--- src/rtl/uart_echo_fifo.sv ---
// UART receiver/transmitter with an oversampling tick generator and an RX->TX echo FIFO.
// Optional even parity on every frame is enabled by defining UART_PARITY_EN.

module uart_echo_fifo #(
    parameter int DATA_W  = 8,
    parameter int OVS     = 16,
    parameter int OVS_DIV = 27,
    parameter int FIFO_AW = 4
) (
    input  logic              sysclk,
    input  logic              reset,
    input  logic              rx,
    output logic              tx,
    input  logic              echo_en,
    output logic [DATA_W-1:0] rx_data,
    output logic              rx_valid,
    output logic              frame_err,
    output logic              overflow,
    output logic [FIFO_AW:0]  fifo_level,
    output logic              tx_busy
);

    localparam int CW    = $clog2(OVS_DIV);
    localparam int SW    = $clog2(OVS);
    localparam int BW    = $clog2(DATA_W);
    localparam int LW    = FIFO_AW + 1;
    localparam int DEPTH = 2 ** FIFO_AW;

    typedef enum logic [2:0] {
        RX_IDLE,
        RX_START,
        RX_DATA,
`ifdef UART_PARITY_EN
        RX_PAR,
`endif
        RX_STOP
    } rx_state_t;

    typedef enum logic [2:0] {
        TX_IDLE,
        TX_START,
        TX_DATA,
`ifdef UART_PARITY_EN
        TX_PAR,
`endif
        TX_STOP
    } tx_state_t;

    logic [CW-1:0] div_q;
    logic          tick;
    logic          tx_tick;

    assign tick    = (div_q == CW'(OVS_DIV - 1));
    assign tx_tick = tick;

    always_ff @(posedge sysclk or posedge reset) begin
        if (reset) div_q <= '0;
        else       div_q <= tick ? '0 : div_q + CW'(1);
    end

    logic rx_meta_q, rxs_q;

    always_ff @(posedge sysclk or posedge reset) begin
        if (reset) begin
            rx_meta_q <= 1'b1;
            rxs_q     <= 1'b1;
        end else begin
            rx_meta_q <= rx;
            rxs_q     <= rx_meta_q;
        end
    end

    // ---------------- receiver ----------------
    rx_state_t         rx_st_q, rx_st_d;
    logic [SW-1:0]     rx_sub_q, rx_sub_d;
    logic [BW-1:0]     rx_bit_q, rx_bit_d;
    logic [DATA_W-1:0] rx_sh_q, rx_sh_d;
    logic [DATA_W-1:0] rx_data_q, rx_data_d;
    logic              armed_q, armed_d;
    logic              rx_valid_q, rx_valid_d;
    logic              frame_err_q, frame_err_d;
    logic              push_q, push_d;
    logic              rx_par_ok;

`ifdef UART_PARITY_EN
    logic par_err_q, par_err_d;
    assign rx_par_ok = ~par_err_q;
`else
    assign rx_par_ok = 1'b1;
`endif

    always_comb begin
        rx_st_d     = rx_st_q;
        rx_sub_d    = rx_sub_q;
        rx_bit_d    = rx_bit_q;
        rx_sh_d     = rx_sh_q;
        rx_data_d   = rx_data_q;
        armed_d     = armed_q;
        rx_valid_d  = 1'b0;
        frame_err_d = 1'b0;
        push_d      = 1'b0;
`ifdef UART_PARITY_EN
        par_err_d   = par_err_q;
`endif
        if (tick) begin
            rx_sub_d = rx_sub_q + SW'(1);
            case (rx_st_q)
                // armed_q blocks re-triggering until the line has been seen high again
                RX_IDLE: begin
                    if (rxs_q) begin
                        armed_d = 1'b1;
                    end else if (armed_q) begin
                        armed_d  = 1'b0;
                        rx_sub_d = '0;
                        rx_st_d  = RX_START;
                    end
                end
                RX_START: begin
                    if (rx_sub_q == SW'(OVS / 2 - 1)) begin
                        rx_sub_d = '0;
                        rx_bit_d = '0;
                        rx_st_d  = rxs_q ? RX_IDLE : RX_DATA;
                    end
                end
                RX_DATA: begin
                    if (rx_sub_q == SW'(OVS - 1)) begin
                        rx_sub_d = '0;
                        rx_sh_d  = {rxs_q, rx_sh_q[DATA_W-1:1]};
                        if (rx_bit_q == BW'(DATA_W - 1)) begin
`ifdef UART_PARITY_EN
                            rx_st_d = RX_PAR;
`else
                            rx_st_d = RX_STOP;
`endif
                        end else begin
                            rx_bit_d = rx_bit_q + BW'(1);
                        end
                    end
                end
`ifdef UART_PARITY_EN
                RX_PAR: begin
                    if (rx_sub_q == SW'(OVS - 1)) begin
                        rx_sub_d  = '0;
                        par_err_d = rxs_q ^ (^rx_sh_q);
                        rx_st_d   = RX_STOP;
                    end
                end
`endif
                RX_STOP: begin
                    if (rx_sub_q == SW'(OVS - 1)) begin
                        rx_sub_d = '0;
                        rx_st_d  = RX_IDLE;
                        if (rxs_q && rx_par_ok) begin
                            rx_data_d  = rx_sh_q;
                            rx_valid_d = 1'b1;
                            push_d     = echo_en;
                        end else begin
                            frame_err_d = 1'b1;
                        end
                    end
                end
                default: rx_st_d = RX_IDLE;
            endcase
        end
    end

    always_ff @(posedge sysclk or posedge reset) begin
        if (reset) begin
            rx_st_q     <= RX_IDLE;
            rx_sub_q    <= '0;
            rx_bit_q    <= '0;
            rx_sh_q     <= '0;
            rx_data_q   <= '0;
            armed_q     <= 1'b1;
            rx_valid_q  <= 1'b0;
            frame_err_q <= 1'b0;
            push_q      <= 1'b0;
`ifdef UART_PARITY_EN
            par_err_q   <= 1'b0;
`endif
        end else begin
            rx_st_q     <= rx_st_d;
            rx_sub_q    <= rx_sub_d;
            rx_bit_q    <= rx_bit_d;
            rx_sh_q     <= rx_sh_d;
            rx_data_q   <= rx_data_d;
            armed_q     <= armed_d;
            rx_valid_q  <= rx_valid_d;
            frame_err_q <= frame_err_d;
            push_q      <= push_d;
`ifdef UART_PARITY_EN
            par_err_q   <= par_err_d;
`endif
        end
    end

    // ---------------- echo FIFO ----------------
    logic [DATA_W-1:0]  mem_q [DEPTH];
    logic [FIFO_AW-1:0] wr_ptr_q, rd_ptr_q;
    logic [LW-1:0]      level_q;
    logic               overflow_q;
    logic               pop;
    logic               push_ok;

    // level never exceeds DEPTH, so its MSB alone marks full
    assign push_ok = push_q && (!level_q[FIFO_AW] || pop);

    always_ff @(posedge sysclk or posedge reset) begin
        if (reset) begin
            wr_ptr_q   <= '0;
            rd_ptr_q   <= '0;
            level_q    <= '0;
            overflow_q <= 1'b0;
        end else begin
            if (push_ok) wr_ptr_q <= wr_ptr_q + FIFO_AW'(1);
            if (pop)     rd_ptr_q <= rd_ptr_q + FIFO_AW'(1);
            if (push_ok && !pop)      level_q <= level_q + LW'(1);
            else if (!push_ok && pop) level_q <= level_q - LW'(1);
            if (push_q && !push_ok) overflow_q <= 1'b1;
        end
    end

    always_ff @(posedge sysclk) begin
        if (push_ok) mem_q[wr_ptr_q] <= rx_data_q;
    end

    // ---------------- transmitter ----------------
    tx_state_t         tx_st_q, tx_st_d;
    logic [SW-1:0]     tx_sub_q, tx_sub_d;
    logic [BW-1:0]     tx_bit_q, tx_bit_d;
    logic [DATA_W-1:0] tx_sh_q, tx_sh_d;
    logic              tx_q, tx_d;
    logic              tx_end;
    logic              tx_load;

`ifdef UART_PARITY_EN
    logic tx_par_q, tx_par_d;
`endif

    assign tx_end = (tx_sub_q == SW'(OVS - 1));
    assign pop    = tx_load;

    always_comb begin
        tx_st_d  = tx_st_q;
        tx_sub_d = tx_sub_q;
        tx_bit_d = tx_bit_q;
        tx_sh_d  = tx_sh_q;
        tx_d     = tx_q;
        tx_load  = 1'b0;
`ifdef UART_PARITY_EN
        tx_par_d = tx_par_q;
`endif
        if (tx_tick) begin
            tx_sub_d = tx_end ? '0 : tx_sub_q + SW'(1);
            case (tx_st_q)
                TX_IDLE: tx_load = (level_q != '0);
                TX_START: begin
                    if (tx_end) begin
                        tx_d     = tx_sh_q[0];
                        tx_bit_d = '0;
                        tx_st_d  = TX_DATA;
                    end
                end
                TX_DATA: begin
                    if (tx_end) begin
                        if (tx_bit_q == BW'(DATA_W - 1)) begin
`ifdef UART_PARITY_EN
                            tx_d    = tx_par_q;
                            tx_st_d = TX_PAR;
`else
                            tx_d    = 1'b1;
                            tx_st_d = TX_STOP;
`endif
                        end else begin
                            tx_bit_d = tx_bit_q + BW'(1);
                            tx_sh_d  = tx_sh_q >> 1;
                            tx_d     = tx_sh_q[1];
                        end
                    end
                end
`ifdef UART_PARITY_EN
                TX_PAR: begin
                    if (tx_end) begin
                        tx_d    = 1'b1;
                        tx_st_d = TX_STOP;
                    end
                end
`endif
                // a queued word starts on the tick that ends STOP, keeping frames gapless
                TX_STOP: begin
                    if (tx_end) begin
                        tx_st_d = TX_IDLE;
                        tx_load = (level_q != '0);
                    end
                end
                default: tx_st_d = TX_IDLE;
            endcase
        end
        if (tx_load) begin
            tx_sh_d  = mem_q[rd_ptr_q];
            tx_d     = 1'b0;
            tx_sub_d = '0;
            tx_st_d  = TX_START;
`ifdef UART_PARITY_EN
            tx_par_d = ^mem_q[rd_ptr_q];
`endif
        end
    end

    always_ff @(posedge sysclk or posedge reset) begin
        if (reset) begin
            tx_st_q  <= TX_IDLE;
            tx_sub_q <= '0;
            tx_bit_q <= '0;
            tx_sh_q  <= '0;
            tx_q     <= 1'b1;
`ifdef UART_PARITY_EN
            tx_par_q <= 1'b0;
`endif
        end else begin
            tx_st_q  <= tx_st_d;
            tx_sub_q <= tx_sub_d;
            tx_bit_q <= tx_bit_d;
            tx_sh_q  <= tx_sh_d;
            tx_q     <= tx_d;
`ifdef UART_PARITY_EN
            tx_par_q <= tx_par_d;
`endif
        end
    end

    assign tx         = tx_q;
    assign rx_data    = rx_data_q;
    assign rx_valid   = rx_valid_q;
    assign frame_err  = frame_err_q;
    assign overflow   = overflow_q;
    assign fifo_level = level_q;
    assign tx_busy    = (tx_st_q != TX_IDLE);

endmodule

--- config.mk ---
export PLATFORM = ihp-sg13g2
export DESIGN_NAME = uart_echo_fifo
export DESIGN_NICKNAME = d
export VERILOG_FILES = /design/src/rtl/uart_echo_fifo.sv
export SDC_FILE = /design/constraint.sdc
export NUM_CORES = 1
export LEC_CHECK = 0
export BUFFER_PORTS_ARGS = -buffer_cell sg13g2_buf_2
export CORE_MARGIN = 20
export CORE_UTILIZATION = 67
export CTS_BUF_LIST = sg13g2_buf_8
export CTS_CLUSTER_SIZE = 5
export DETAILED_ROUTE_END_ITERATION = 16
export PLACE_DENSITY_LB_ADDON = 0.1
export RECOVER_POWER = 100
export SETUP_SLACK_MARGIN = 0.5
export SLEW_MARGIN = 20
export SYNTH_ARGS = -nofsm -noshare
export SYNTH_HDL_FRONTEND = slang
export SYNTH_SLANG_ARGS = --single-unit
--- constraint.sdc ---
create_clock -name sysclk -period 3.1 [get_ports sysclk]
set_input_delay 0.155 -clock sysclk [delete_from_list [all_inputs] [get_ports sysclk]]
set_output_delay 0.155 -clock sysclk [all_outputs]
set_load 0.005 [all_outputs]
==> results.cfg, run 1 <==
[logic_synthesis]
ys_seq_area_share_pct = 55.8
yosys-top-cells-area = dfrbpq_1 56%, mux2_1 19%, mux4_1 5.8%
synth.most_common_cell = dfrbpq_1
syn-mean-instance-area_um2 = 22.9
ys_top_cells_by_count = 196 x dfrbpq_1, 180 x mux2_1, 45 x buf_1
muxShareOfSynthArea_pct = 24.7
synth_top_cell_by_area = dfrbpq_1
yosysWarnings = 1
synth-main-ff-cell = dfrbpq_1
synth-simple-area-share_pct = 10.5
postSynthCellCount = 750
synth_top_area_share_pct = 55.8
synthesis.area_mm2 = 0.0172
synth_comb_area_leader = multiplexers
synth_compound_area_share_pct = 2.96
yosys_register_bits = 196
ys_types = 35
synth-xor-area-share_pct = 1.27

[die]
io_pins = 22
die_w_um = 200
core.rowCount = 41
die_h_um = 200
start_util_pct = 69.4
core_area_mm2 = 0.0248
nWellTaps = 0
dieArea_mm2 = 0.0401

[timing]
fin_crit_sh_pct = 71.5
drv_fanout = 1
period_minus_slack_ns = 2.22
finClkSkew_ns = 0.00614
rsz0062_at_grt = no
tns_ns = 0
clock.fmax_ghz = 0.451
timing.slew.headroom_pct = 62.5
worstMarginPinSlew_ns = 0.940
setup_viol = 0
drv_slew = 0
hold_viol_final = 0

[outcome]
status = complete, but fails checks
violations = fanout limit

[pwr]
power_density_mw_per_mm2 = 276
p_leak_nw = 478
fin_total_pwr_mw = 5.31
vdd_drop_max_v = 0.00345

[global_routing]
grt_overflow = 0
first_global_vias = 6321
grt_pass1_wl_um = 44100
antenna_found_initial = 0
grt_use_total_pct = 9.55
grt_max_degree = 17

[finish]
final_cells = 939
layout-drive-gt1-share_pct = 6.07
stdcell_area_mm2 = 0.0192
insertedDiodeCount = 0
seqCellArea_mm2 = 0.00960
nets = 941
nFillCells = 900
multi_input_area_mm2 = 0.00677
syn2layout_area_growth_pct = 11.7

[setup_path]
end_kind = register
worstSetupEndpoint = mem_q[9][4]
rrSetupSlack_ns = 0.88
r2r_start = div_q[0]
r2r_cells = 5
required_ns = 3.28
crit_fanout = 8
cp-start-kind = register
worstSetupPathType = reg -> reg
r2r-end = mem_q[9][4]
startpoint = div_q[0]
critPathArrivalTime_ns = 2.40

[clock_network]
clock_path_buffers = 3
hold_buffers = 2
clkTransAtPathRegs_ns = 0.03
cts_root_buf = buf_8
numCtsBuffers = 49
cts_sinks = 196
insertion_delay_ns = 0.31
htreeDepth = 5
tritoncts = built
cts_resized = 0
post-cts-setup-buffers = 0

[place]
io_buffers = 21
post-dp-hpwl_um = 20400
place_area_mm2 = 0.0181
post-place-cells = 884
gp_congestion = 0.461

[job]
cap_violations = 0

[routing]
drt-vias-per-instance = 6.59
vias = 6190
first_pass_iters = 5
drcViolationCount = 0
ant_nets = 0
totalWireLength_um = 28200
drt_iter0_drc = 453
drt-wirelength-per-cell_um = 30.0

[hold_path]
hold_path_class = reg -> reg
## cells by family (layout without fill, tap and decap cells)
| group | count (synthesis) | after routing |
|---|---|---|
| AND/OR/NAND/NOR | 190 | 190 |
| flip-flops | 196 | 196 |
| AO/OA/AOI/OAI | 48 | 48 |
| buffers and inverters | 94 | 156 |
| other | 1 | 128 |
| multiplexers | 206 | 206 |
| XOR/XNOR | 15 | 15 |
## worst min-delay path by stage
stage | startpoint | endpoint | slack (ns) | cells after the start
after global placement | rx_meta_q | rxs_q | 0.18 | 0
after floorplan | rx_meta_q | rxs_q | 0.18 | 0
after detailed placement | rx_meta_q | rxs_q | 0.19 | 0
final | rx_meta_q | rxs_q | 0.19 | 0
after global routing | reset | rx_sh_q[0] | 0.20 | 2
after CTS | reset | rx_data[0] | 0.19 | 2
## report_power, final
part	internal, mW	total, mW	switching, mW
Sequential	3.42	3.42	0.00151
Combinational	0.00652	0.0411	0.0345
Clock	1.16	1.85	0.689
## critical path, stage by stage, from the launching register on
cell	delay [ns]
dfrbpq_1	0.22
nand2b_1	0.20
or3_1	0.24
o21ai_1	0.35
nand4_1	0.80
mux2_1	0.28
## area by class of cell
cell class                 instances  share of cell area [%]
clock buffer                      49                    6.01
multi-input combinational        459                    35.2
tie                              128                    4.83
inverter                          17                   0.481
clock inverter                     4                   0.113
timing repair buffer              86                    3.37
sequential                       196                    50.0
## layer usage
layer | track usage (%) | up-vias | wire, um
Metal5 | 0 | - | 29
Metal4 | 0.190 | 6 | 1230
Metal3 | 14.4 | 203 | 11800
Metal2 | 24.8 | 2865 | 15100
Metal1 | - | 3116 | -
## state kept, by name, summed over array words and instances, names as in the netlist, 2 cells and up
name and flops:
tx_bit_q 3, rx_sh_q 8, rd_ptr_q 4, tx_st_q 2, rx_st_q 2, fifo_level 5, tx_sh_q 8, wr_ptr_q 4
rx_bit_q 3, rx_sub_q 4, mem_q 128, tx_sub_q 4, div_q 5, rx_data 8
## through the flow
step | hold slack, ns | utilization (%) | setup slack, ns
after floorplan | 0.184 | - | 1.55
after global placement | 0.184 | 72.9 | 0.992
after detailed placement | 0.188 | 72.9 | 0.911
after CTS | 0.192 | 77.8 | 0.862
after global routing | 0.197 | 77.6 | 0.723
final | 0.190 | 77.6 | 0.883
## placed cells by master (no fill, tap or decap), drive strengths merged
master / count
nand3: 33
or3: 4
a21oi: 11
tiehi: 128
or4: 1
mux4: 26
and3: 2
nand2: 37
dlygate4sd3: 2
o21ai: 15
nor2b: 6
nor2: 21
and2: 10
inv: 21
nand4: 17
nand2b: 18
xor2: 3
a22oi: 12
xnor2: 12
nand3b: 2
a21o: 4
nor4: 7
a221oi: 6
dfrbpq: 196
mux2: 180
nor3: 12
and4: 11
or2: 9
buf: 133
Note: power is estimated with default switching activity, not from simulation.
==> inputs of run 2 (changes only) <==
CORE_UTILIZATION = 56   (was 67)
clock period = 1.9 ns   (was 3.1 ns; I/O delays follow)
==> results.cfg, run 2 (same netlist as run 1, synthesis figures left out) <==
[outcome]
status = complete, but fails checks
violations = fanout limit

[finish]
insertedDiodeCount = 0
regMostFlops = mem_q
nFillCells = 1336
syn2layout_area_growth_pct = 15.8
stdcell_area_mm2 = 0.0199
nets = 1000
largest_register_ffs = 128
final_cell_mix = 186 x dfrbpq_1, 180 x mux2_1, 128 x tiehi, 114 x buf_1, 59 x buf_8
layout_commonest_cell = dfrbpq_1
layout-drive-gt1-share_pct = 9.82

[pwr]
power_density_mw_per_mm2 = 435
fin_total_pwr_mw = 8.67
p_leak_nw = 743
vdd_drop_max_v = 0.00574

[setup_path]
cpPeakStageDelay_ns = 0.33
crit_fanout = 8
worstSetupPathType = reg -> reg
crit_family = simple AND/OR/NAND/NOR gates
critPathBufInv = 2
required_ns = 2.08
rrSetupSlack_ns = 0.32
r2r_cells = 7
r2r_start = div_q[0]
cp-start-kind = register
worstPathCellList = nand2b_1, or3_1, buf_1, nor3_1, dlygate4sd2_1, nand3_1, nand4_1
critPathArrivalTime_ns = 1.77
r2r-end = tx_sh_q[4]
end_kind = register
crit_slowest_cell = dlygate4sd2_1

[clock_network]
cts_sinks = 196
tritoncts = built
numCtsBuffers = 49
clock_path_buffers = 3
cts_root_buf = buf_8
insertion_delay_ns = 0.31
clkTransAtPathRegs_ns = 0.03
htreeDepth = 5

[die]
core.rowCount = 45
die_w_um = 215
dieArea_mm2 = 0.0463
io_pins = 22
start_util_pct = 57.9
core_area_mm2 = 0.0297
nWellTaps = 0
die_h_um = 215

[global_routing]
antenna_found_initial = 0
first_global_vias = 6351
grt_use_total_pct = 8.46
grt_overflow = 0
grt_max_degree = 17
grt_pass1_wl_um = 44600

[timing]
fin_crit_sh_pct = 83.4
clock.fmax_ghz = 0.631
setup_viol = 0
drv_slew = 0
period_minus_slack_ns = 1.58
finClkSkew_ns = 0.00754
hold_viol_final = 0
drv_fanout = 1
holdWs_ns = 0.160
rsz0062_at_grt = yes
worstMarginPinSlew_ns = 0.623
tns_ns = 0
timing.slew.headroom_pct = 75.2

[routing]
drt-wirelength-per-cell_um = 28.8
drt_iter0_drc = 379
ant_nets = 0
vias = 6278
totalWireLength_um = 28700
drt-vias-per-instance = 6.29
drcViolationCount = 0
first_pass_iters = 4

[place]
io_buffers = 21
post-dp-hpwl_um = 20000
place_area_mm2 = 0.0182
gp_congestion = 0.477

[hold_path]
hold_path_class = in -> async

[job]
cap_violations = 0
## run 2: cell count changes in the layout (fill, tap and decap cells not counted), moves of 4 or more
cell	change
buf_2	+10
buf_1	+33
and4_2	+7
buf_4	+4
dfrbpq_2	+10
buf_8	+10
dfrbpq_1	-10
and4_1	-7
## run 2: final cells by class
type | instances | area [um^2] | area share [%]
inverter | 17 | 92.5 | 0.464
timing repair buffer | 145 | 1330 | 6.68
sequential | 196 | 9620 | 48.3
multi-input combinational | 459 | 6770 | 34.0
clock buffer | 49 | 1160 | 5.80
tie | 128 | 929 | 4.66
clock inverter | 4 | 21.8 | 0.109
## run 2: report_power, final
| group | switching, mW | internal [mW] |
|---|---|---|
| sequential | 0.00246 | 5.58 |
| combinational | 0.0548 | 0.0110 |
| clock | 1.13 | 1.89 |
## run 2: worst max path at each step
stage	startpoint	endpoint	slack, ns	cells past startpoint
after detailed placement	div_q[0]	mem_q[4][4]	0.17	6
after CTS	tx_sub_q[3]	mem_q[7][3]	0.49	8
after global routing	div_q[0]	tx_sh_q[4]	0.25	7
final	div_q[0]	tx_sh_q[4]	0.32	7
after floorplan	div_q[0]	mem_q[11][0]	0.51	11
after global placement	div_q[0]	mem_q[14][5]	0.22	6
## run 2: worst register-to-register path: cells and delay by family (launching register included)
family / cells / stage delay [ns]
buffers and inverters: 2 / 0.48
DFF: 1 / 0.23
and+or+nand+nor: 5 / 0.75
## run 2: per-stage QoR
| stage | utilization (%) | setup WS [ns] | instances |
|---|---|---|---|
| floorplan | - | 0.513 | 877 |
| global placement | 61.2 | 0.219 | 897 |
| detailed placement | 61.2 | 0.166 | 897 |
| CTS | 66.7 | 0.487 | 975 |
| global route | 67.0 | 0.247 | 998 |
| finish | 67.0 | 0.316 | 998 |
## run 2: timing repair
item                                    in CTS  in global routing
endpoints found under the setup margin     172                167
setup buffers                               23                 23
endpoints found under the hold margin        2                  0
pin swaps                                   14                  7
resized for setup                           40                 26
hold buffers                                 2                  0
## run 2: per-layer routing
metal	global-route usage, %	vias up	routed length, um
Metal4	0	0	884
Metal5	0	-	0
Metal3	12.8	177	12300
Metal1	-	3236	-
Metal2	22.1	2865	15500
==> inputs of run 3 (changes only) <==
ABC_AREA = 1   (was not set)
clock period = 1.3 ns   (was 1.9 ns; I/O delays follow)
==> results.cfg, run 3 <==
[setup_path]
cp-start-kind = register
end_kind = register
required_ns = 1.49
cpPeakStageDelay_ns = 0.19
worstSetupPathType = reg -> reg
critPathBufInv = 14
crit_family = buffers and inverters
crit_top_cell = buf_1
crit_slowest_cell = dfrbpq_2
critPathArrivalTime_ns = 1.66
worstPathCellList = inv_4, nor3_2, buf_1, buf_1, buf_1, buf_1, buf_1, buf_1, buf_1, buf_1, buf_1, buf_1, buf_1, buf_1, buf_1, nand2b_1, a21oi_1
crit_fanout = 2

[clock_network]
cts_root_buf = buf_8
clkTransAtPathRegs_ns = 0.03
numCtsBuffers = 49
tritoncts = built
clock_path_buffers = 3
htreeDepth = 5
cts_sinks = 196
insertion_delay_ns = 0.32

[finish]
layout_commonest_cell = dfrbpq_1
syn2layout_area_growth_pct = 32.7
insertedDiodeCount = 0
layout-drive-gt1-share_pct = 23.5
regMostFlops = mem_q
largest_register_ffs = 128
stdcell_area_mm2 = 0.0223
nets = 1443
final_cell_mix = 186 x dfrbpq_1, 161 x o21ai_1, 150 x nand2_1, 144 x buf_1, 128 x tiehi

[die]
die_h_um = 213
die_w_um = 213
dieArea_mm2 = 0.0455
core_area_mm2 = 0.0294
nWellTaps = 0
start_util_pct = 57.2
io_pins = 22
core.rowCount = 45

[logic_synthesis]
ys_types = 29
synth.most_common_cell = dfrbpq_1
synth_top_cell_by_area = dfrbpq_1
ys_seq_area_share_pct = 57.1
synth_top_area_share_pct = 57.1
yosysWarnings = 1
synth-main-ff-cell = dfrbpq_1
postSynthCellCount = 1031
ys_top_cells_by_count = 196 x dfrbpq_1, 192 x nand2_1, 161 x o21ai_1
yosys_register_bits = 196
syn-mean-instance-area_um2 = 16.3
synthesis.area_mm2 = 0.0168
yosys-top-cells-area = dfrbpq_1 57%, o21ai_1 8.7%, nand2_1 8.3%

[routing]
vias = 8463
ant_nets = 0
drt-wirelength-per-cell_um = 24.8
totalWireLength_um = 35700
first_pass_iters = 5
drt_iter0_drc = 483
drcViolationCount = 0
drt-vias-per-instance = 5.87

[timing]
holdWs_ns = 0.188
setup_viol = 167
finClkSkew_ns = 0.0169
drv_fanout = 1
clock.fmax_ghz = 0.683
timing.slew.headroom_pct = 85.3
setup_ws_ns = -0.165
drv_slew = 0
fin_crit_sh_pct = 113
rsz0062_at_grt = yes
worstMarginPinSlew_ns = 0.369
hold_viol_final = 0
period_minus_slack_ns = 1.47

[pwr]
fin_total_pwr_mw = 12.7
p_leak_nw = 612
vdd_drop_max_v = 0.0175
power_density_mw_per_mm2 = 570

[place]
io_buffers = 21
post-dp-hpwl_um = 23300
place_area_mm2 = 0.0191
gp_congestion = 0.463

[hold_path]
hold_path_class = reg -> reg

[outcome]
status = complete, but fails checks
violations = fanout limit, setup timing

[global_routing]
grt_max_degree = 17
grt_overflow = 0
antenna_found_initial = 0
grt_use_total_pct = 9.73
first_global_vias = 7936
grt_pass1_wl_um = 51400

[job]
cap_violations = 0
## run 3: cell types whose count changed after synthesis, moves of 11 or more
cell and change:
inv_1 +44, nand2b_1 +57, a21oi_1 +42, nand2_1 +156
o21ai_1 +146, and4_1 -11, nor2_1 +15, nand3_1 +75
mux4_1 -26, mux2_1 -175, nand4_1 -14, buf_4 -12
nand2_2 +26
## run 3: metrics by stage
stage	cells	TNS [ns]	util (%)	setup WS (ns)
floorplan	1158	-6.86	-	-0.0810
global placement	1288	-1.56	64.9	-0.0540
detailed placement	1288	-7.77	64.9	-0.114
CTS	1399	-3.31	72.8	-0.0684
global route	1442	-32.92	76.0	-0.271
finish	1442	-12.05	76.0	-0.165
## run 3: repair_timing
action | CTS | global route
gates resized for setup | 147 | 93
hold buffers | 3 | 0
pin swaps | 32 | 39
endpoints found under the setup margin | 195 | 197
setup buffers | 54 | 43
endpoints found under the hold margin | 5 | 0
## run 3: kinds of logic after synthesis
kind of cell,after synthesis,share of synthesized area (%)
AND/OR/NAND/NOR,462,23.0
AO/OA/AOI/OAI,226,12.3
flip-flops,196,57.1
buffers and inverters,130,6.03
XOR/XNOR,11,0.949
multiplexers,5,0.539
other,1,0.0432
## run 3: area by class of cell
| type | count | area, um^2 |
|---|---|---|
| Sequential cell | 196 | 9620 |
| Fill cell | 1211 | 7070 |
| Multi-Input combinational cell | 704 | 6560 |
| Timing Repair Buffer | 297 | 3640 |
| Clock buffer | 49 | 1160 |
| Tie cell | 128 | 929 |
| Inverter | 63 | 394 |
| Clock inverter | 5 | 27.2 |
## run 3: path summary, 6_finish.rpt
path                            from          end  slack, ns  depth (start not counted)
min in group asynchronous      reset  rx_sub_q[3]       0.23                          3
max                         div_q[1]     div_q[4]      -0.17                         17
min                        rx_meta_q        rxs_q       0.19                          0
max reg2reg                 div_q[1]     div_q[4]      -0.17                         17
max in group asynchronous      reset   tx_sh_q[5]       0.71                          4
min reg2reg                rx_meta_q        rxs_q       0.19                          0
## run 3: report_power, final
group	internal [mW]	switching, mW	total [mW]
clock network	2.77	1.71	4.48
registers	8.15	0.00411	8.15
logic	0.0169	0.0848	0.102
total	10.9	1.79	12.7
## run 3: routing by layer
layer   up-vias  track usage, %  wire, um
Metal1     4257               -         -
Metal2     3874            25.2     19200
Metal3      326            14.8     14500
Metal4        6          0.0981      2060
Metal5        -               0        16
## run 3: worst register-to-register path, stage by stage, from the launching register on
cell	delay [ns]
dfrbpq_2	0.19
inv_4	0.03
nor3_2	0.09
buf_1	0.09
buf_1	0.07
buf_1	0.07
buf_1	0.07
buf_1	0.07
buf_1	0.06
buf_1	0.06
buf_1	0.06
buf_1	0.07
buf_1	0.06
buf_1	0.07
buf_1	0.06
buf_1	0.06
nand2b_1	0.07
a21oi_1	0.08
